This design was run with a modified .lib file in place of the original IHP SG13G2 PDK's. Gate delays, capacitances and power were changed (see the excerpt below), so these are not the results of the original IHP SG13G2. The PDK's .lef, .gds and wire RC files are unchanged.

===== src/rtl/dp_ctrl_pkg.sv =====
// Shared definitions for the instruction sequencer slice.
//   - ALU operation codes driven on alu_control
//   - RV32 opcode / funct7 constants for the supported instructions
//   - FSM state enum (also exported on the sequencer debug port)
//   - dec_t: decoded view of one instruction word
package dp_ctrl_pkg;

  localparam logic [3:0] ALU_AND = 4'b0000;
  localparam logic [3:0] ALU_OR  = 4'b0001;
  localparam logic [3:0] ALU_ADD = 4'b0010;
  localparam logic [3:0] ALU_XOR = 4'b0100;
  localparam logic [3:0] ALU_SUB = 4'b0110;
  localparam logic [3:0] ALU_SLT = 4'b0111;

  localparam logic [6:0] OP_RTYPE  = 7'b0110011;
  localparam logic [6:0] OP_BRANCH = 7'b1100011;

  localparam logic [6:0] F7_BASE = 7'b0000000;
  localparam logic [6:0] F7_ALT  = 7'b0100000;

  typedef enum logic [1:0] {
    ST_IDLE   = 2'd0,
    ST_DECODE = 2'd1,
    ST_EXEC   = 2'd2,
    ST_RESP   = 2'd3
  } state_t;

  typedef struct packed {
    logic [4:0] rs1;
    logic [4:0] rs2;
    logic [4:0] rd;
    logic [3:0] alu;
    logic       we;         // instruction writes rd
    logic       is_branch;
    logic       is_bne;     // branch sense: 0 = BEQ, 1 = BNE
    logic       illegal;
  } dec_t;

endpackage


===== src/rtl/dp_instr_sequencer_if.sv =====
// Bundle between the instruction source / datapath and the sequencer.
//   master : instruction source + datapath side (drives instr_valid, instr, zero_flag)
//   slave  : sequencer side (drives ready, register numbers, alu_control, strobes, counter)
//
// Handshake: an instruction transfers on a rising clock edge where
// instr_valid && instr_ready are both high. instr_ready is high only while
// the sequencer is idle; instr and instr_valid are ignored at every other
// time, and the source may drop instr_valid at any point without penalty.
interface dp_instr_sequencer_if #(
  parameter int CNT_W = 16
);
  logic             instr_valid;
  logic [31:0]      instr;
  logic             instr_ready;
  logic             zero_flag;
  logic [4:0]       read_reg_num1;
  logic [4:0]       read_reg_num2;
  logic [4:0]       write_reg;
  logic [3:0]       alu_control;
  logic             regwrite;
  logic             done;
  logic             illegal;
  logic             branch_taken;
  logic [CNT_W-1:0] retired_cnt;

  modport master (
    output instr_valid, instr, zero_flag,
    input  instr_ready, read_reg_num1, read_reg_num2, write_reg, alu_control,
           regwrite, done, illegal, branch_taken, retired_cnt
  );

  modport slave (
    input  instr_valid, instr, zero_flag,
    output instr_ready, read_reg_num1, read_reg_num2, write_reg, alu_control,
           regwrite, done, illegal, branch_taken, retired_cnt
  );
endinterface


===== src/rtl/dp_instr_decoder.sv =====
// Combinational decoder: RV32 instruction word -> dec_t.
//   instr : instruction word
//   dec   : register numbers, ALU code, write-enable, branch flags, illegal
// Build option: DP_BRANCH_EN makes BEQ/BNE legal (compare via SUB, no write).
// Without it every branch opcode decodes as illegal.
module dp_instr_decoder
  import dp_ctrl_pkg::*;
(
  input  logic [31:0] instr,
  output dec_t        dec
);

  logic [6:0] opcode;
  logic [2:0] funct3;
  logic [6:0] funct7;

  assign opcode = instr[6:0];
  assign funct3 = instr[14:12];
  assign funct7 = instr[31:25];

  always_comb begin
    dec         = '0;
    dec.rs1     = instr[19:15];
    dec.rs2     = instr[24:20];
    dec.rd      = instr[11:7];
    dec.alu     = ALU_AND;
    dec.illegal = 1'b1;
    if (opcode == OP_RTYPE) begin
      case ({funct7, funct3})
        {F7_BASE, 3'b000}: begin dec.alu = ALU_ADD; dec.we = 1'b1; dec.illegal = 1'b0; end
        {F7_ALT,  3'b000}: begin dec.alu = ALU_SUB; dec.we = 1'b1; dec.illegal = 1'b0; end
        {F7_BASE, 3'b111}: begin dec.alu = ALU_AND; dec.we = 1'b1; dec.illegal = 1'b0; end
        {F7_BASE, 3'b110}: begin dec.alu = ALU_OR;  dec.we = 1'b1; dec.illegal = 1'b0; end
        {F7_BASE, 3'b100}: begin dec.alu = ALU_XOR; dec.we = 1'b1; dec.illegal = 1'b0; end
        {F7_BASE, 3'b010}: begin dec.alu = ALU_SLT; dec.we = 1'b1; dec.illegal = 1'b0; end
        default: ;
      endcase
    end
`ifdef DP_BRANCH_EN
    else if (opcode == OP_BRANCH && (funct3 == 3'b000 || funct3 == 3'b001)) begin
      // The rd field of a branch carries immediate bits, so no register is named.
      dec.rd        = '0;
      dec.alu       = ALU_SUB;
      dec.is_branch = 1'b1;
      dec.is_bne    = funct3[0];
      dec.illegal   = 1'b0;
    end
`endif
  end

endmodule


===== src/rtl/dp_instr_sequencer.sv =====
// Multi-cycle controller for a register-file + ALU datapath.
// Ports:
//   clock, reset : rising-edge clock, asynchronous active-high reset
//   bus          : dp_instr_sequencer_if.slave (handshake, datapath controls,
//                  done/illegal/branch_taken response, retired_cnt)
//   state_dbg    : current FSM state
// Parameter CNT_W: width of the wrapping retired-instruction counter.
// Build option DP_BRANCH_EN: BEQ/BNE supported, branch_taken reported with done;
// otherwise branch_taken is constant 0.
//
// Sequence per instruction: IDLE -(accept)-> DECODE -> EXEC -> RESP -> IDLE.
// Every output is a register loaded from the value the next state calls for,
// so each output changes on the same edge as the state it belongs to.
module dp_instr_sequencer
  import dp_ctrl_pkg::*;
#(
  parameter int CNT_W = 16
) (
  input  logic                 clock,
  input  logic                 reset,
  dp_instr_sequencer_if.slave  bus,
  output state_t               state_dbg
);

  state_t state_q, state_d;
  dec_t   dec_w;
  logic   accept;

  // Attributes of the accepted instruction needed after the accept edge.
  logic write_q, illegal_q;

  logic             ready_q, ready_d;
  logic [4:0]       rs1_q, rs1_d, rs2_q, rs2_d, rd_q, rd_d;
  logic [3:0]       alu_q, alu_d;
  logic             regwrite_q, regwrite_d;
  logic             done_q, done_d;
  logic             illegal_o_q, illegal_o_d;
  logic             branch_q, branch_d;
  logic [CNT_W-1:0] cnt_q, cnt_d;

  dp_instr_decoder u_decoder (
    .instr (bus.instr),
    .dec   (dec_w)
  );

  // ready_q is high exactly in IDLE, so this is valid && ready.
  assign accept = (state_q == ST_IDLE) && bus.instr_valid;

`ifdef DP_BRANCH_EN
  logic is_branch_q, is_bne_q;
`else
  logic unused_branch;
  assign unused_branch = ^{dec_w.is_branch, dec_w.is_bne, bus.zero_flag};
`endif

  // State register
  always_ff @(posedge clock or posedge reset) begin
    if (reset) state_q <= ST_IDLE;
    else       state_q <= state_d;
  end

  // Next-state logic
  always_comb begin
    state_d = state_q;
    case (state_q)
      ST_IDLE:   if (accept) state_d = ST_DECODE;
      ST_DECODE: state_d = ST_EXEC;
      ST_EXEC:   state_d = ST_RESP;
      ST_RESP:   state_d = ST_IDLE;
      default:   state_d = ST_IDLE;
    endcase
  end

  // Output logic (values loaded into the output registers)
  always_comb begin
    rs1_d = rs1_q;
    rs2_d = rs2_q;
    rd_d  = rd_q;
    alu_d = alu_q;
    if (accept) begin
      rs1_d = dec_w.rs1;
      rs2_d = dec_w.rs2;
      rd_d  = dec_w.rd;
      alu_d = dec_w.alu;
    end
    ready_d     = (state_d == ST_IDLE);
    regwrite_d  = (state_d == ST_EXEC) && write_q;
    done_d      = (state_d == ST_RESP);
    illegal_o_d = done_d && illegal_q;
`ifdef DP_BRANCH_EN
    // zero_flag is taken at the EXEC->RESP edge, i.e. at the end of EXEC.
    branch_d    = done_d && is_branch_q && (bus.zero_flag ^ is_bne_q);
`else
    branch_d    = 1'b0;
`endif
    cnt_d = cnt_q;
    if (done_d && !illegal_q) cnt_d = cnt_q + 1'b1;
  end

  // Per-instruction attributes, captured on the accept edge.
  always_ff @(posedge clock or posedge reset) begin
    if (reset) begin
      write_q   <= 1'b0;
      illegal_q <= 1'b0;
`ifdef DP_BRANCH_EN
      is_branch_q <= 1'b0;
      is_bne_q    <= 1'b0;
`endif
    end else if (accept) begin
      // Writes to x0 are dropped here so regwrite never names x0.
      write_q   <= dec_w.we && (dec_w.rd != 5'd0);
      illegal_q <= dec_w.illegal;
`ifdef DP_BRANCH_EN
      is_branch_q <= dec_w.is_branch;
      is_bne_q    <= dec_w.is_bne;
`endif
    end
  end

  // Output registers
  always_ff @(posedge clock or posedge reset) begin
    if (reset) begin
      ready_q     <= 1'b1;
      rs1_q       <= '0;
      rs2_q       <= '0;
      rd_q        <= '0;
      alu_q       <= '0;
      regwrite_q  <= 1'b0;
      done_q      <= 1'b0;
      illegal_o_q <= 1'b0;
      branch_q    <= 1'b0;
      cnt_q       <= '0;
    end else begin
      ready_q     <= ready_d;
      rs1_q       <= rs1_d;
      rs2_q       <= rs2_d;
      rd_q        <= rd_d;
      alu_q       <= alu_d;
      regwrite_q  <= regwrite_d;
      done_q      <= done_d;
      illegal_o_q <= illegal_o_d;
      branch_q    <= branch_d;
      cnt_q       <= cnt_d;
    end
  end

  assign bus.instr_ready   = ready_q;
  assign bus.read_reg_num1 = rs1_q;
  assign bus.read_reg_num2 = rs2_q;
  assign bus.write_reg     = rd_q;
  assign bus.alu_control   = alu_q;
  assign bus.regwrite      = regwrite_q;
  assign bus.done          = done_q;
  assign bus.illegal       = illegal_o_q;
  assign bus.branch_taken  = branch_q;
  assign bus.retired_cnt   = cnt_q;
  assign state_dbg         = state_q;

endmodule

===== src/flat_wrapper.sv =====
// flat-port wrapper written by rule: the top's interface ports become plain ports
module dp_instr_sequencer_flat import dp_ctrl_pkg::*;
#(
  parameter int CNT_W = 16
)
  (clock, reset, state_dbg, bus_instr_valid, bus_instr, bus_zero_flag, bus_instr_ready, bus_read_reg_num1, bus_read_reg_num2, bus_write_reg, bus_alu_control, bus_regwrite, bus_done, bus_illegal, bus_branch_taken, bus_retired_cnt);
  dp_instr_sequencer_if #(.CNT_W(CNT_W)) bus_i ();
  input  logic clock;
  input  logic reset;
  output state_t state_dbg;
  input wire logic [$bits(bus_i.instr_valid)-1:0] bus_instr_valid;
  input wire logic [$bits(bus_i.instr)-1:0] bus_instr;
  input wire logic [$bits(bus_i.zero_flag)-1:0] bus_zero_flag;
  output wire logic [$bits(bus_i.instr_ready)-1:0] bus_instr_ready;
  output wire logic [$bits(bus_i.read_reg_num1)-1:0] bus_read_reg_num1;
  output wire logic [$bits(bus_i.read_reg_num2)-1:0] bus_read_reg_num2;
  output wire logic [$bits(bus_i.write_reg)-1:0] bus_write_reg;
  output wire logic [$bits(bus_i.alu_control)-1:0] bus_alu_control;
  output wire logic [$bits(bus_i.regwrite)-1:0] bus_regwrite;
  output wire logic [$bits(bus_i.done)-1:0] bus_done;
  output wire logic [$bits(bus_i.illegal)-1:0] bus_illegal;
  output wire logic [$bits(bus_i.branch_taken)-1:0] bus_branch_taken;
  output wire logic [$bits(bus_i.retired_cnt)-1:0] bus_retired_cnt;
  assign bus_i.instr_valid = bus_instr_valid;
  assign bus_i.instr = bus_instr;
  assign bus_i.zero_flag = bus_zero_flag;
  assign bus_instr_ready = bus_i.instr_ready;
  assign bus_read_reg_num1 = bus_i.read_reg_num1;
  assign bus_read_reg_num2 = bus_i.read_reg_num2;
  assign bus_write_reg = bus_i.write_reg;
  assign bus_alu_control = bus_i.alu_control;
  assign bus_regwrite = bus_i.regwrite;
  assign bus_done = bus_i.done;
  assign bus_illegal = bus_i.illegal;
  assign bus_branch_taken = bus_i.branch_taken;
  assign bus_retired_cnt = bus_i.retired_cnt;
  dp_instr_sequencer #(.CNT_W(CNT_W)) u_core (.clock(clock), .reset(reset), .bus(bus_i), .state_dbg(state_dbg));
endmodule

===== config.mk =====
export PLATFORM = ihp-sg13g2
export DESIGN_NAME = dp_instr_sequencer_flat
export DESIGN_NICKNAME = d
export VERILOG_FILES = /design/src/rtl/dp_ctrl_pkg.sv /design/src/rtl/dp_instr_sequencer_if.sv /design/src/rtl/dp_instr_decoder.sv /design/src/rtl/dp_instr_sequencer.sv /design/src/flat_wrapper.sv
export SDC_FILE = /design/constraint.sdc
export NUM_CORES = 1
export LEC_CHECK = 0
export ABC_AREA = 1
export BUFFER_PORTS_ARGS = -buffer_cell sg13g2_buf_2
export CAP_MARGIN = 10
export CORE_ASPECT_RATIO = 1.2
export CORE_MARGIN = 24
export CORE_UTILIZATION = 45
export DETAILED_ROUTE_END_ITERATION = 7
export GPL_TIMING_DRIVEN = 0
export LIB_FILES = /design/modified/sg13g2_stdcell_typ_1p20V_25C.lib
export PLACE_DENSITY = 0.75
export SLEW_MARGIN = 20
export SYNTH_ARGS = -nofsm -noshare
export SYNTH_HDL_FRONTEND = slang
export SYNTH_SLANG_ARGS = --single-unit

===== constraint.sdc =====
create_clock -name clock -period 1.15 [get_ports clock]
set_clock_uncertainty 0.15 [all_clocks]
set_input_delay 0.115 -clock clock [delete_from_list [all_inputs] [get_ports clock]]
set_output_delay 0.115 -clock clock [all_outputs]
set_load 0.01 [all_outputs]

===== ihp-sg13g2_excerpts/config.mk =====
# Excerpt of ihp-sg13g2/config.mk
# The design's config.mk overrides what is set with ?=.
export DONT_USE_CELLS += \
sg13g2_lgcp_1 \
sg13g2_sighold \
sg13g2_slgcp_1 \
sg13g2_dfrbp_2
export IO_PLACER_V ?= Metal2
export IO_PLACER_H ?= Metal3
export CORE_MARGIN ?= 17.5
export PLACE_DENSITY ?= 0.65
export MIN_ROUTING_LAYER    ?= Metal2
export MAX_ROUTING_LAYER    ?= Metal5

===== ihp-sg13g2_excerpts/tech.lef =====
# Excerpt of ihp-sg13g2/lef/sg13g2_tech.lef
LAYER Metal1
  TYPE ROUTING ;
  DIRECTION HORIZONTAL ;
  PITCH 0.42 ;
  WIDTH 0.16 ;
END Metal1
LAYER Metal2
  TYPE ROUTING ;
  DIRECTION VERTICAL ;
  PITCH 0.48 ;
  WIDTH 0.20 ;
END Metal2
LAYER Metal3
  TYPE ROUTING ;
  DIRECTION HORIZONTAL ;
  PITCH 0.42 ;
  WIDTH 0.20 ;
END Metal3
LAYER Metal4
  TYPE ROUTING ;
  DIRECTION VERTICAL ;
  PITCH 0.48 ;
  WIDTH 0.20 ;
END Metal4
LAYER Metal5
  TYPE ROUTING ;
  DIRECTION HORIZONTAL ;
  PITCH 0.42 ;
  WIDTH 0.20 ;
END Metal5
# Excerpt of ihp-sg13g2/lef/sg13g2_stdcell.lef
SITE CoreSite
  CLASS CORE ;
  SIZE 0.48 BY 3.78 ;
END CoreSite

===== ihp-sg13g2_excerpts/setRC.tcl =====
# Excerpt of ihp-sg13g2/setRC.tcl
# kohm/um and pF/um, for estimates until the routed wires are extracted.
set_layer_rc -layer Metal2 -resistance 2.53519E-03 -capacitance 1.69121E-04
set_layer_rc -layer Metal3 -resistance 1.54329E-03 -capacitance 1.82832E-04
set_layer_rc -layer Metal4 -resistance 6.31424E-04 -capacitance 1.66454E-04
set_layer_rc -layer Metal5 -resistance 6.84051E-04 -capacitance 8.57431E-05
set_wire_rc -signal -resistance 2.07259E-03 -capacitance 1.73072E-04
set_wire_rc -clock -resistance 2.48603E-03 -capacitance 1.44812E-04

===== ihp-sg13g2_excerpts/modified/cells.lib =====
/* modified .lib (not the original values) */
/* An excerpt, not the whole library; the values are the modified ones that the flow read. Cells:
   for some kinds of gate, the type with the most instances after synthesis of the first run. It
   also covers part of the worst setup path after synthesis of the first run. Delay tables are given
   for some arcs of that path, cut to the rows and columns near its slews and loads. Of an arc's
   conditions, only those that set its delay on the path are kept. Further tables are examples, with
   their first few index points only. Everything else is left out. */
/* /design/modified/sg13g2_stdcell_typ_1p20V_25C.lib (modified) */
library (sg13g2_stdcell_typ_1p20V_25C) {
  delay_model : table_lookup;
  capacitive_load_unit (1,pf);
  leakage_power_unit : "1pW";
  time_unit : "1ns";
  voltage_unit : "1V";
  nom_voltage : 1.2;
  power_lut_template (POWER_7x7ds1) {
    variable_1 : input_transition_time;
    variable_2 : total_output_net_capacitance;
  }
  lu_table_template (TIMING_DELAY_7x7ds1) {
    variable_1 : input_net_transition;
    variable_2 : total_output_net_capacitance;
  }
  power_lut_template (passive_POWER_7x1ds1) {
    variable_1 : input_transition_time;
  }
  cell (sg13g2_a21oi_1) {
    area : 9.072;
    cell_leakage_power : 74.41;
    pin (Y) {
      direction : "output";
      function : "!((A1*A2)+B1)";
      timing () {
        related_pin : "A1";
        timing_sense : negative_unate;
        timing_type : combinational;
        cell_rise (TIMING_DELAY_7x7ds1) {
          index_1 ("0.0186, 0.0966, 0.174");
          index_2 ("0.001, 0.0234");
          values ( \
            "0.0375282, 0.142962", \
            "0.0581182, 0.16893", \
            "0.0693893, 0.190762" \
          );
        }
      }
    }
    pin (A1) {
      direction : "input";
      capacitance : 0.00198919;
    }
    pin (A2) {
      direction : "input";
      capacitance : 0.00201266;
    }
    pin (B1) {
      direction : "input";
      capacitance : 0.00189967;
    }
  }
  cell (sg13g2_buf_2) {
    area : 9.072;
    cell_leakage_power : 176.099;
    pin (X) {
      direction : "output";
      function : "A";
      timing () {
        related_pin : "A";
        timing_sense : positive_unate;
        timing_type : combinational;
        cell_rise (TIMING_DELAY_7x7ds1) {
          index_1 ("0.0186, 0.0966, 0.174");
          index_2 ("0.001, 0.0468, 0.078");
          values ( \
            "0.0639179, 0.14387, 0.193762", \
            "0.1066, 0.187784, 0.237622", \
            "0.134216, 0.217089, 0.267003" \
          );
        }
      }
    }
    pin (A) {
      direction : "input";
      capacitance : 0.00230495;
    }
  }
  cell (sg13g2_dfrbpq_1) {
    area : 48.9888;
    cell_leakage_power : 321.625;
    pin (Q) {
      direction : "output";
      function : "IQ";
      timing () {
        related_pin : "CLK";
        timing_sense : non_unate;
        timing_type : rising_edge;
        cell_rise (TIMING_DELAY_7x7ds1) {
          index_1 ("0.0186, 0.0966, 0.174");
          index_2 ("0.001, 0.0234");
          values ( \
            "0.135991, 0.192754", \
            "0.168678, 0.225941", \
            "0.19101, 0.248168" \
          );
        }
      }
    }
    pin (CLK) {
      direction : "input";
      capacitance : 0.00249271;
      internal_power () {
        rise_power (passive_POWER_7x1ds1) {
          index_1 ("0.0186, 0.0966, 0.174");
          values ( \
            "0.00894791, 0.00863501, 0.00865639" \
          );
        }
      }
    }
    pin (D) {
      direction : "input";
      capacitance : 0.00127766;
    }
    pin (RESET_B) {
      direction : "input";
      capacitance : 0.00457799;
    }
    ff (IQ,IQN) {
      clear : "RESET_B'";
      clocked_on : "CLK";
      next_state : "D";
    }
  }
  cell (sg13g2_inv_1) {
    area : 5.4432;
    cell_leakage_power : 37.8019;
    pin (Y) {
      direction : "output";
      function : "!(A)";
    }
    pin (A) {
      direction : "input";
      capacitance : 0.00235131;
    }
  }
  cell (sg13g2_inv_4) {
    area : 10.8864;
    pin (Y) {
      direction : "output";
      function : "!(A)";
      timing () {
        related_pin : "A";
        timing_sense : negative_unate;
        timing_type : combinational;
        cell_fall (TIMING_DELAY_7x7ds1) {
          index_1 ("0.0186, 0.0966");
          index_2 ("0.001, 0.0936");
          values ( \
            "0.0157767, 0.0699509", \
            "0.0310209, 0.114147" \
          );
        }
      }
    }
    pin (A) {
      direction : "input";
      capacitance : 0.0092013;
    }
  }
  cell (sg13g2_mux2_1) {
    area : 18.144;
    cell_leakage_power : 236.485;
    pin (X) {
      direction : "output";
      function : "(!S*A0)+(S*A1)";
      timing () {
        related_pin : "A0";
        timing_sense : positive_unate;
        timing_type : combinational;
        cell_rise (TIMING_DELAY_7x7ds1) {
          index_1 ("0.0186, 0.0966, 0.174");
          index_2 ("0.001, 0.0234");
          values ( \
            "0.0940926, 0.1782", \
            "0.136389, 0.220893", \
            "0.165171, 0.250739" \
          );
        }
      }
      internal_power () {
        related_pin : "S";
        rise_power (POWER_7x7ds1) {
          index_1 ("0.0186, 0.0966, 0.174");
          index_2 ("0.001, 0.0234");
          values ( \
            "0.0087137, 0.00907908", \
            "0.00862601, 0.00897286", \
            "0.00859606, 0.00887494" \
          );
        }
      }
    }
    pin (A0) {
      direction : "input";
      capacitance : 0.00261372;
    }
    pin (A1) {
      direction : "input";
      capacitance : 0.00271153;
    }
    pin (S) {
      direction : "input";
      capacitance : 0.00474729;
    }
  }
  cell (sg13g2_nand2_1) {
    area : 7.2576;
    cell_leakage_power : 58.4968;
    pin (Y) {
      direction : "output";
      function : "!(A*B)";
      internal_power () {
        related_pin : "B";
        rise_power (POWER_7x7ds1) {
          index_1 ("0.0186, 0.0966, 0.174");
          index_2 ("0.001, 0.0234");
          values ( \
            "0.00216751, 0.00233145", \
            "0.001998, 0.00218019", \
            "0.00212727, 0.00211166" \
          );
        }
      }
    }
    pin (A) {
      direction : "input";
      capacitance : 0.001847;
    }
    pin (B) {
      direction : "input";
      capacitance : 0.001906;
    }
  }
  cell (sg13g2_nand4_1) {
    area : 10.8864;
    pin (Y) {
      direction : "output";
      function : "!(A*B*C*D)";
      timing () {
        related_pin : "A";
        timing_sense : negative_unate;
        timing_type : combinational;
        cell_fall (TIMING_DELAY_7x7ds1) {
          index_1 ("0.0186, 0.0966, 0.174");
          index_2 ("0.001, 0.0234, 0.039");
          values ( \
            "0.051428, 0.212589, 0.322844", \
            "0.0749554, 0.242551, 0.353218", \
            "0.0915327, 0.272471, 0.383835" \
          );
        }
      }
    }
    pin (A) {
      direction : "input";
      capacitance : 0.00183746;
    }
    pin (B) {
      direction : "input";
      capacitance : 0.00192662;
    }
    pin (C) {
      direction : "input";
      capacitance : 0.0019386;
    }
    pin (D) {
      direction : "input";
      capacitance : 0.00191958;
    }
  }
  cell (sg13g2_nor2_1) {
    area : 7.2576;
    cell_leakage_power : 50.5833;
    pin (Y) {
      direction : "output";
      function : "!(A+B)";
    }
    pin (A) {
      direction : "input";
      capacitance : 0.00218929;
    }
    pin (B) {
      direction : "input";
      capacitance : 0.00210172;
    }
  }
  cell (sg13g2_nor3_2) {
    area : 16.3296;
    pin (Y) {
      direction : "output";
      function : "!(A+B+C)";
      timing () {
        related_pin : "C";
        timing_sense : negative_unate;
        timing_type : combinational;
        cell_rise (TIMING_DELAY_7x7ds1) {
          index_1 ("0.0186, 0.0966, 0.174");
          index_2 ("0.001, 0.0468");
          values ( \
            "0.0421311, 0.230709", \
            "0.0632699, 0.257383", \
            "0.0762499, 0.285238" \
          );
        }
      }
    }
    pin (A) {
      direction : "input";
      capacitance : 0.00414698;
    }
    pin (B) {
      direction : "input";
      capacitance : 0.0041413;
    }
    pin (C) {
      direction : "input";
      capacitance : 0.00401173;
    }
  }
  cell (sg13g2_o21ai_1) {
    area : 9.072;
    cell_leakage_power : 110.177;
    pin (Y) {
      direction : "output";
      function : "!((A1+A2)*B1)";
      timing () {
        related_pin : "A1";
        timing_sense : negative_unate;
        timing_type : combinational;
        cell_rise (TIMING_DELAY_7x7ds1) {
          index_1 ("0.0186, 0.0966, 0.174");
          index_2 ("0.001, 0.0234");
          values ( \
            "0.0608258, 0.203501", \
            "0.086767, 0.232989", \
            "0.103634, 0.258226" \
          );
        }
      }
    }
    pin (A1) {
      direction : "input";
      capacitance : 0.00330412;
    }
    pin (A2) {
      direction : "input";
      capacitance : 0.00327379;
    }
    pin (B1) {
      direction : "input";
      capacitance : 0.00314544;
    }
  }
  cell (sg13g2_tielo) {
    area : 7.2576;
    cell_leakage_power : 35.2873;
    pin (L_LO) {
      direction : "output";
      function : "0";
    }
  }
  cell (sg13g2_xnor2_1) {
    area : 14.5152;
    cell_leakage_power : 157.761;
    pin (Y) {
      direction : "output";
      function : "!(A^B)";
      timing () {
        related_pin : "B";
        timing_sense : positive_unate;
        timing_type : combinational;
        when : "A";
        cell_fall (TIMING_DELAY_7x7ds1) {
          index_1 ("0.0186, 0.0966, 0.174");
          index_2 ("0.001, 0.0234");
          values ( \
            "0.0870473, 0.19746", \
            "0.125789, 0.239121", \
            "0.150945, 0.265677" \
          );
        }
      }
    }
    pin (A) {
      direction : "input";
      capacitance : 0.004385;
    }
    pin (B) {
      direction : "input";
      capacitance : 0.00396888;
    }
  }
}

(results with the modified .lib)
# ---- The excerpt's cells in the synthesized netlist of the first run
# lib_cell n area_um2
set synth_cells_by_type {}
lappend synth_cells_by_type {dfrbpq_1 42 2057.5}
lappend synth_cells_by_type {inv_1 23 125.2}
lappend synth_cells_by_type {nand2_1 20 145.2}
lappend synth_cells_by_type {nor2_1 18 130.6}
lappend synth_cells_by_type {mux2_1 13 235.9}
lappend synth_cells_by_type {xnor2_1 8 116.1}
lappend synth_cells_by_type {a21oi_1 6 54.4}
lappend synth_cells_by_type {nand4_1 5 54.4}
lappend synth_cells_by_type {o21ai_1 5 45.4}
lappend synth_cells_by_type {nor3_2 3 49.0}
lappend synth_cells_by_type {buf_2 2 18.1}
lappend synth_cells_by_type {inv_4 1 10.9}
lappend synth_cells_by_type {tielo 1 7.3}
lappend synth_cells_by_type {{types not in the excerpt (8)} 26 266.7}
lappend synth_cells_by_type {{all cells} 173 3316.7}

# ---- Slew, load and delay along the worst setup path after synthesis of the first run
# OpenSTA, ideal clock, no wires.
dict set report synth_path_start {
  path_type {flip-flop to flip-flop}
  launch_clk_at_ns 0.0000
}
# lib_cell arc edges input_transition_ns load_pF cell_delay_ns out_arrival_ns
set synth_path_arcs {}
lappend synth_path_arcs {dfrbpq_1 {CLK to Q} {rise to rise} 0.0000 0.0215 0.1801 0.1801}
lappend synth_path_arcs {inv_4 {A to Y} {rise to fall} 0.0835 0.0078 0.0342 0.2143}
lappend synth_path_arcs {nor3_2 {C to Y} {fall to rise} 0.0224 0.0182 0.1139 0.3282}
lappend synth_path_arcs {nand4_1 {D to Y} {rise to fall} 0.1369 0.0078 0.1568 0.4851}
lappend synth_path_arcs {nor3_2 {C to Y} {fall to rise} 0.1147 0.0086 0.0990 0.5841}
lappend synth_path_arcs {nand4_1 {A to Y} {rise to fall} 0.0938 0.0060 0.1114 0.6954}
lappend synth_path_arcs {xnor2_1 {B to Y} {fall to fall} 0.1006 0.0013 0.1285 0.8239}
dict set report synth_path_end {
  t_arrival_ns 0.8239
  required_ns 0.8910
  slack_ns 0.0670
}

(results with the modified .lib)
==> results of run 1 <==
layer usage:
| layer | global-route usage [%] | up-vias | part of all wire, % |
|---|---|---|---|
| Metal1 | - | 890 | - |
| Metal3 | 9.73 | 19 | 43 |
| Metal5 | 0 | - | 0.16 |
| Metal4 | 0 | 2 | 1.0 |
| Metal2 | 17.1 | 730 | 56 |
critical path, stage by stage, from the launching register on:
cell and delay (ns):
dfrbpq_2 0.18, inv_1 0.04, nor3_2 0.11, nand4_1 0.14, nor3_2 0.11, buf_1 0.12, inv_1 0.04, nor2_2 0.05
nor2_2 0.03, nor2_2 0.03
cell type report:
cell class,count,area share (%)
sequential,42,41.4
timing repair buffer,132,28.3
multi-input combinational,102,23.3
inverter,24,2.72
clock buffer,9,2.61
buffer,3,0.761
clock inverter,6,0.653
tie,2,0.290
Yosys cell counts:
cell / n
dfrbpq_1: 42
inv_1: 23
nand2_1: 20
nor2_1: 18
mux2_1: 13
nor3_1: 8
xnor2_1: 8
a21oi_1: 6
nand4_1: 5
o21ai_1: 5
nand3_1: 3
nand3b_1: 3
nor2b_1: 3
nor3_2: 3
nor4_1: 3
xor2_1: 3
buf_1: 2
buf_2: 2
a22oi_1: 1
inv_4: 1
tielo: 1
cells by family (layout without fill, tap and decap cells):
logic type | Yosys count | after routing
AND/OR/NAND/NOR | 66 | 66
flip-flops | 42 | 42
buffers and inverters | 28 | 174
multiplexers | 13 | 13
AO/OA/AOI/OAI | 12 | 12
XOR/XNOR | 11 | 11
other | 1 | 2
metrics by stage:
stage,area [um^2],hold slack (ns),cells,setup TNS [ns],total power [W]
after global routing,5000,0.0154,320,-0.340,0.00371
after floorplan,3320,0.0520,174,0,0.00244
after CTS,4890,0.000426,312,0,0.00353
after global placement,4000,0.0756,248,-9.73,0.00280
after detailed placement,4070,0.0742,258,-4.02,0.00284
final,5000,0.0127,320,0,0.00352
power groups by stage:
stage / Combinational [W] / Clock, W / Sequential (W)
6_report: 0.000857 / 0.000578 / 0.00208
5_1_grt: 0.000941 / 0.000661 / 0.00211
4_1_cts: 0.000857 / 0.000590 / 0.00208
3_5_place_dp: 0.000745 / 0 / 0.00209
3_3_place_gp: 0.000704 / 0 / 0.00209
2_1_floorplan: 0.000295 / 0 / 0.00215
path summary, 6_finish.rpt:
path | cells past startpoint | end | start
max in group asynchronous | 4 | u_core.bus.alu_control[1]$_DFFE_PP0P_ | reset
min in group asynchronous | 3 | u_core.bus.read_reg_num2[4]$_DFFE_PP0P_ | reset
hold / removal | 6 | u_core.bus.alu_control[1]$_DFFE_PP0P_ | bus_instr[28]
setup reg to reg | 9 | u_core.bus.retired_cnt[12]$_DFFE_PP0P_ | u_core.bus.retired_cnt[4]$_DFFE_PP0P_
hold reg to reg | 1 | u_core.bus.regwrite$_DFF_PP0_ | u_core.write_q$_DFFE_PP0P_
setup / recovery | 9 | u_core.bus.retired_cnt[12]$_DFFE_PP0P_ | u_core.bus.retired_cnt[4]$_DFFE_PP0P_
timing repair:
| action | 4_1_cts | 5_1_grt |
|---|---|---|
| resized for setup | 18 | 13 |
| hold buffers | 31 | 0 |
| setup buffers | 8 | 9 |
| endpoints found under the setup margin | 24 | 14 |
| pin swaps | 6 | 16 |
| hold endpoints to repair | 20 | 0 |
==> metrics.cfg, run 1 <==
[outcome]
status = completed

[cells_and_area]
fin_util_pct = 70.5
final_common_cell = buf_2
largest_reg_flops = 16
fillCellCount = 300
syn2layout_area_growth_pct = 50.9
register_area_um2 = 2070
nNetsFinal = 352
multi_input_area_um2 = 1170
drive_above_1_share_pct = 35.6
antenna-diode-count = 0
final_cell_mix = buf_2 (75), dfrbpq_1 (35), dlygate4sd3_1 (31)

[logic_synthesis]
syn_inst = 173
synth.cell_area_um2 = 3320
muxShareOfSynthArea_pct = 7.11
synth_cell_types = 21
synth-compound-area-share_pct = 3.34
syn_avg_cell_area_um2 = 19.2
ys_ff_latch = 42
yosysSeqAreaShare_pct = 62.0
yosysWarnings = 1
synth_area_leader_cell = dfrbpq_1
synthTopCellsByArea = dfrbpq_1 (62%), mux2_1 (7.1%), nand2_1 (4.4%)
synth-xor-area-share_pct = 4.81
synth_comb_area_leader = simple AND/OR/NAND/NOR gates
synth.top_cell.area_share_pct = 62.0
yosys.area_share.simple_pct = 17.4

[clocking]
cts.htree.levels = 3
path_clk_slew_ns = 0.05
cts-root-buf = buf_4
clockBufferDepth = 2
clk_latency_ns = 0.26
clock_sinks = 42
cts_buffers = 9
tritoncts = done

[critical_path]
r2r_setup_slack_ns = 0.03
crit_required_ns = 1.16
crit_path_max_fanout = 4
critPathLaunchType = flip-flop
crit_path_end_kind = flip-flop
worstPathArrival_ns = 1.13
worst-setup-path-type = flip-flop to flip-flop

[placed_design]
dp_hpwl_mm = 5.66
port_buffers = 74
gp_congestion = 0.529
place_ws_ns = -0.409

[drt]
remaining_drc_errors = 0
postRouteAntennaNets = 0
wl_metal4_um = 82
dr_total_vias = 1641
firstDrtPassIters = 4
wl_metal3_mm = 3.49
wl_per_cell_um = 25.5
drt-total-wl_mm = 8.15
metal2Wirelength_mm = 4.57
first_iter_violations = 112
vias_per_cell = 5.13

[timing]
rsz0062_at_grt = yes
max-slew-margin-rel_pct = 90.1
tightestPinTransition_ns = 0.248
finalSetupViolCount = 0
report.final.slew_viol_count = 0
fin_crit_ns = 1.12
setup_slack_ns = 0.0297
period_share_pct = 97.4
hold_viol_final = 0
fmax_ghz = 0.893
drv_fanout = 0

[power_and_ir_drop]
comb_power_share_pct = 24.3
intPower_w = 0.00274
peakVddDrop_uv = 5760
p_leak_nw = 122
power_switching_w = 0.000783
switching_share_pct = 22.2
power.share.clock_pct = 16.4
seqPwrFrac_pct = 59.2
power_density_nw_per_um2 = 703

[die]
ios = 78
initial_core_util_pct = 46.7
fp-row-count = 24
die_w_um = 126
taps = 0
die_area_um2 = 18000
die_h_um = 142
coreArea_um2 = 7100

[worst_hold_path]
min_path_type = input port to flip-flop

[global_routing]
grt_max_degree = 9
grt-ovfl-total = 0
grt_pass1_wl_mm = 12.3
antenna_found_initial = 0
grt_usage_pct = 6.48
grt_pass1_vias = 1705

[run]
max_cap_violations = 0

No activity file was read; power rests on OpenSTA's default activity.
==> run 2: changes to the inputs <==
--- a/config.mk
+++ b/config.mk
@@ -10,11 +10,11 @@
 export CAP_MARGIN = 10
 export CORE_ASPECT_RATIO = 1.2
 export CORE_MARGIN = 24
-export CORE_UTILIZATION = 45
+export CORE_UTILIZATION = 44
 export DETAILED_ROUTE_END_ITERATION = 7
 export GPL_TIMING_DRIVEN = 0
 export LIB_FILES = /design/modified/sg13g2_stdcell_typ_1p20V_25C.lib
-export PLACE_DENSITY = 0.75
+export PLACE_DENSITY = 0.77
 export SLEW_MARGIN = 20
 export SYNTH_ARGS = -nofsm -noshare
 export SYNTH_HDL_FRONTEND = slang
==> constraint.sdc (replaced) <==
create_clock -name clock -period 0.92 [get_ports clock]
set_clock_uncertainty 0.15 [all_clocks]
set_input_delay 0.092 -clock clock [delete_from_list [all_inputs] [get_ports clock]]
set_output_delay 0.092 -clock clock [all_outputs]
set_load 0.01 [all_outputs]
(results with the modified .lib)
==> run 2 against run 1 <==
  * The run now ends with negative hold slack, negative setup slack unresolved
  * Combinational power grew 28%
  * Flip-flop and latch count is the same
  * Setup slack lost 0.24 ns
  * Highest routed layer is now Metal4
  * Sequential power grew 25%
  * Total power grew 27%
  * Clock power grew 29%
==> metrics.cfg, run 2 (synthesis results as in run 1) <==
[critical_path]
crit_required_ns = 0.92  ; was 1.16 ns
worstPathArrival_ns = 1.14  ; was 1.13 ns
critPathLaunchType = flip-flop  ; unchanged
crit_path_max_fanout = 3  ; was 4
crit_path_end_kind = flip-flop  ; unchanged
worst-setup-path-type = flip-flop to flip-flop  ; unchanged

[die]
fp-row-count = 24  ; unchanged
die_h_um = 143  ; was 142 um
taps = 0  ; unchanged
initial_core_util_pct = 46.2  ; was 46.7%
die_area_um2 = 18200  ; was 18000 um^2
die_w_um = 127  ; was 126 um
coreArea_um2 = 7190  ; was 7100 um^2
ios = 78  ; unchanged

[worst_hold_path]
min_path_type = input port to flip-flop  ; unchanged

[power_and_ir_drop]
p_leak_nw = 126  ; was 122 nW
intPower_w = 0.00344  ; was 0.00274 W
peakVddDrop_uv = 12500  ; was 5760 uV
switching_share_pct = 22.7  ; was 22.2%
power_switching_w = 0.00101  ; was 0.000783 W
seqPwrFrac_pct = 58.6  ; was 59.2%
power_w = 0.00445  ; was 0.00352 W
comb_power_share_pct = 24.6  ; was 24.3%
power_density_nw_per_um2 = 886  ; was 703 nW/um^2
power.share.clock_pct = 16.8  ; was 16.4%

[timing]
fin_crit_ns = 1.13  ; was 1.12 ns
report.final.slew_viol_count = 0  ; unchanged
period_share_pct = 123  ; was 97.4%
finalSetupViolCount = 35  ; was 0
setup_slack_ns = -0.214  ; was 0.0297 ns
tightestPinTransition_ns = 0.253  ; was 0.248 ns
max-slew-margin-rel_pct = 89.9  ; was 90.1%
rsz0062_at_grt = yes  ; unchanged
holdWs_ns = -0.0796  ; was 0.0127 ns
hold_viol_final = 4  ; was 0
drv_fanout = 0  ; unchanged
fmax_ghz = 0.882  ; was 0.893 GHz

[drt]
dr_total_vias = 1627  ; was 1641
postRouteAntennaNets = 0  ; unchanged
vias_per_cell = 5.12  ; was 5.13
first_iter_violations = 138  ; was 112
wl_per_cell_um = 25.6  ; was 25.5 um
firstDrtPassIters = 4  ; unchanged
drt-total-wl_mm = 8.15  ; unchanged
remaining_drc_errors = 0  ; unchanged

[global_routing]
gr-usage-metal3_pct = 8.68  ; was 9.73%
grt_pass1_wl_mm = 11.8  ; was 12.3 mm
grt_usage_pct = 6.22  ; was 6.48%
grt-ovfl-total = 0  ; unchanged
antenna_found_initial = 0  ; unchanged
grt_pass1_vias = 1672  ; was 1705
grt_use_metal2_pct = 17.3  ; was 17.1%
globalRoutemetal4Util_pct = 0  ; unchanged
grt_max_degree = 9  ; unchanged
top_usage_layer = Metal2  ; unchanged

[cells_and_area]
syn2layout_area_growth_pct = 51.6  ; was 50.9%
drive_above_1_share_pct = 41.5  ; was 35.6%
nNetsFinal = 349  ; was 352
final_common_cell = buf_2  ; unchanged
antenna-diode-count = 0  ; unchanged
final_cell_mix = buf_2 (80), dfrbpq_1 (35), inv_1 (24)  ; was buf_2 (75), dfrbpq_1 (35), dlygate4sd3_1 (31)
largest_reg_flops = 16  ; unchanged

[placed_design]
dp_hpwl_mm = 5.77  ; was 5.66 mm
port_buffers = 74  ; unchanged
place_ws_ns = -0.636  ; was -0.409 ns
gp_congestion = 0.520  ; was 0.529

[outcome]
status = finished with violations  ; was completed
violations = negative hold slack, negative setup slack

[clocking]
hold_buffers = 21  ; was 31
cts-root-buf = buf_4  ; unchanged
tritoncts = done  ; unchanged
clock_sinks = 42  ; unchanged
path_clk_slew_ns = 0.05  ; about the same
clk_latency_ns = 0.26  ; about the same
cts_buffers = 9  ; unchanged
cts.htree.levels = 3  ; unchanged
clockBufferDepth = 2  ; unchanged

[run]
max_cap_violations = 0  ; unchanged

-- run 2: stage by stage --
| step | instances | setup TNS [ns] | utilization, % | instance area, um^2 |
|---|---|---|---|---|
| after floorplan | 174 | -0.583 | - | 3400 |
| after global placement | 248 | -2.18 | 56.6 | 4070 |
| after detailed placement | 258 | -11.00 | 57.6 | 4140 |
| after CTS | 311 | -4.29 | 67.7 | 4860 |
| after global routing | 318 | -6.79 | 70.0 | 5030 |
| final | 318 | -4.17 | 70.0 | 5030 |
-- run 2: layout make-up --
type / count / area (um^2)
multi-input combinational: 102 / 1160
clock inverter: 6 / 32.7
fill: 313 / 2160
timing repair buffer: 128 / 1410
sequential: 42 / 2070
inverter: 24 / 149
tie: 2 / 14.5
clock buffer: 10 / 138
buffer: 4 / 52.6
-- run 2: critical path: stages (launching register included) --
cell and delay (ns):
dfrbpq_2 0.17, nand2_2 0.05, nor3_2 0.09, nand4_1 0.18
nor3_2 0.11, buf_2 0.13, inv_2 0.03, nor2_2 0.05
nor2_2 0.03, nor2_1 0.04
-- run 2: power by group through the flow --
stage / logic [W] / clock network [W] / registers, W
3_3_place_gp: 0.000917 / 0 / 0.00262
5_1_grt: 0.00121 / 0.000843 / 0.00265
4_1_cts: 0.00110 / 0.000761 / 0.00261
2_1_floorplan: 0.000400 / 0 / 0.00269
6_report: 0.00110 / 0.000747 / 0.00261
3_5_place_dp: 0.000971 / 0 / 0.00263
-- run 2: timing repair --
| action | 4_1_cts | 5_1_grt |
|---|---|---|
| hold endpoints to repair | 20 | 4 |
| pin swaps | 14 | 9 |
| endpoints found under the setup margin | 31 | 39 |
| resized for setup | 22 | 17 |
| setup buffers | 17 | 7 |
-- run 2: worst paths after layout --
path | startpoint | to | slack (ns) | depth (start not counted)
max in group asynchronous | reset | u_core.bus.retired_cnt[7]$_DFFE_PP0P_ | 0.21 | 4
worst min-delay path | bus_instr[12] | u_core.bus.alu_control[0]$_DFFE_PP0P_ | -0.08 | 4
worst max register to register | u_core.bus.retired_cnt[0]$_DFFE_PP0P_ | u_core.bus.retired_cnt[12]$_DFFE_PP0P_ | -0.21 | 9
worst max-delay path | u_core.bus.retired_cnt[0]$_DFFE_PP0P_ | u_core.bus.retired_cnt[12]$_DFFE_PP0P_ | -0.21 | 9
min in group asynchronous | reset | u_core.bus.retired_cnt[14]$_DFFE_PP0P_ | 0.04 | 3
worst min register to register | u_core.write_q$_DFFE_PP0P_ | u_core.bus.regwrite$_DFF_PP0_ | 0.09 | 1
-- run 2: layer usage --
layer	wire length, um	vias up
Metal4	202	0
Metal5	0	-
Metal3	3220	39
Metal1	-	882
Metal2	4730	706
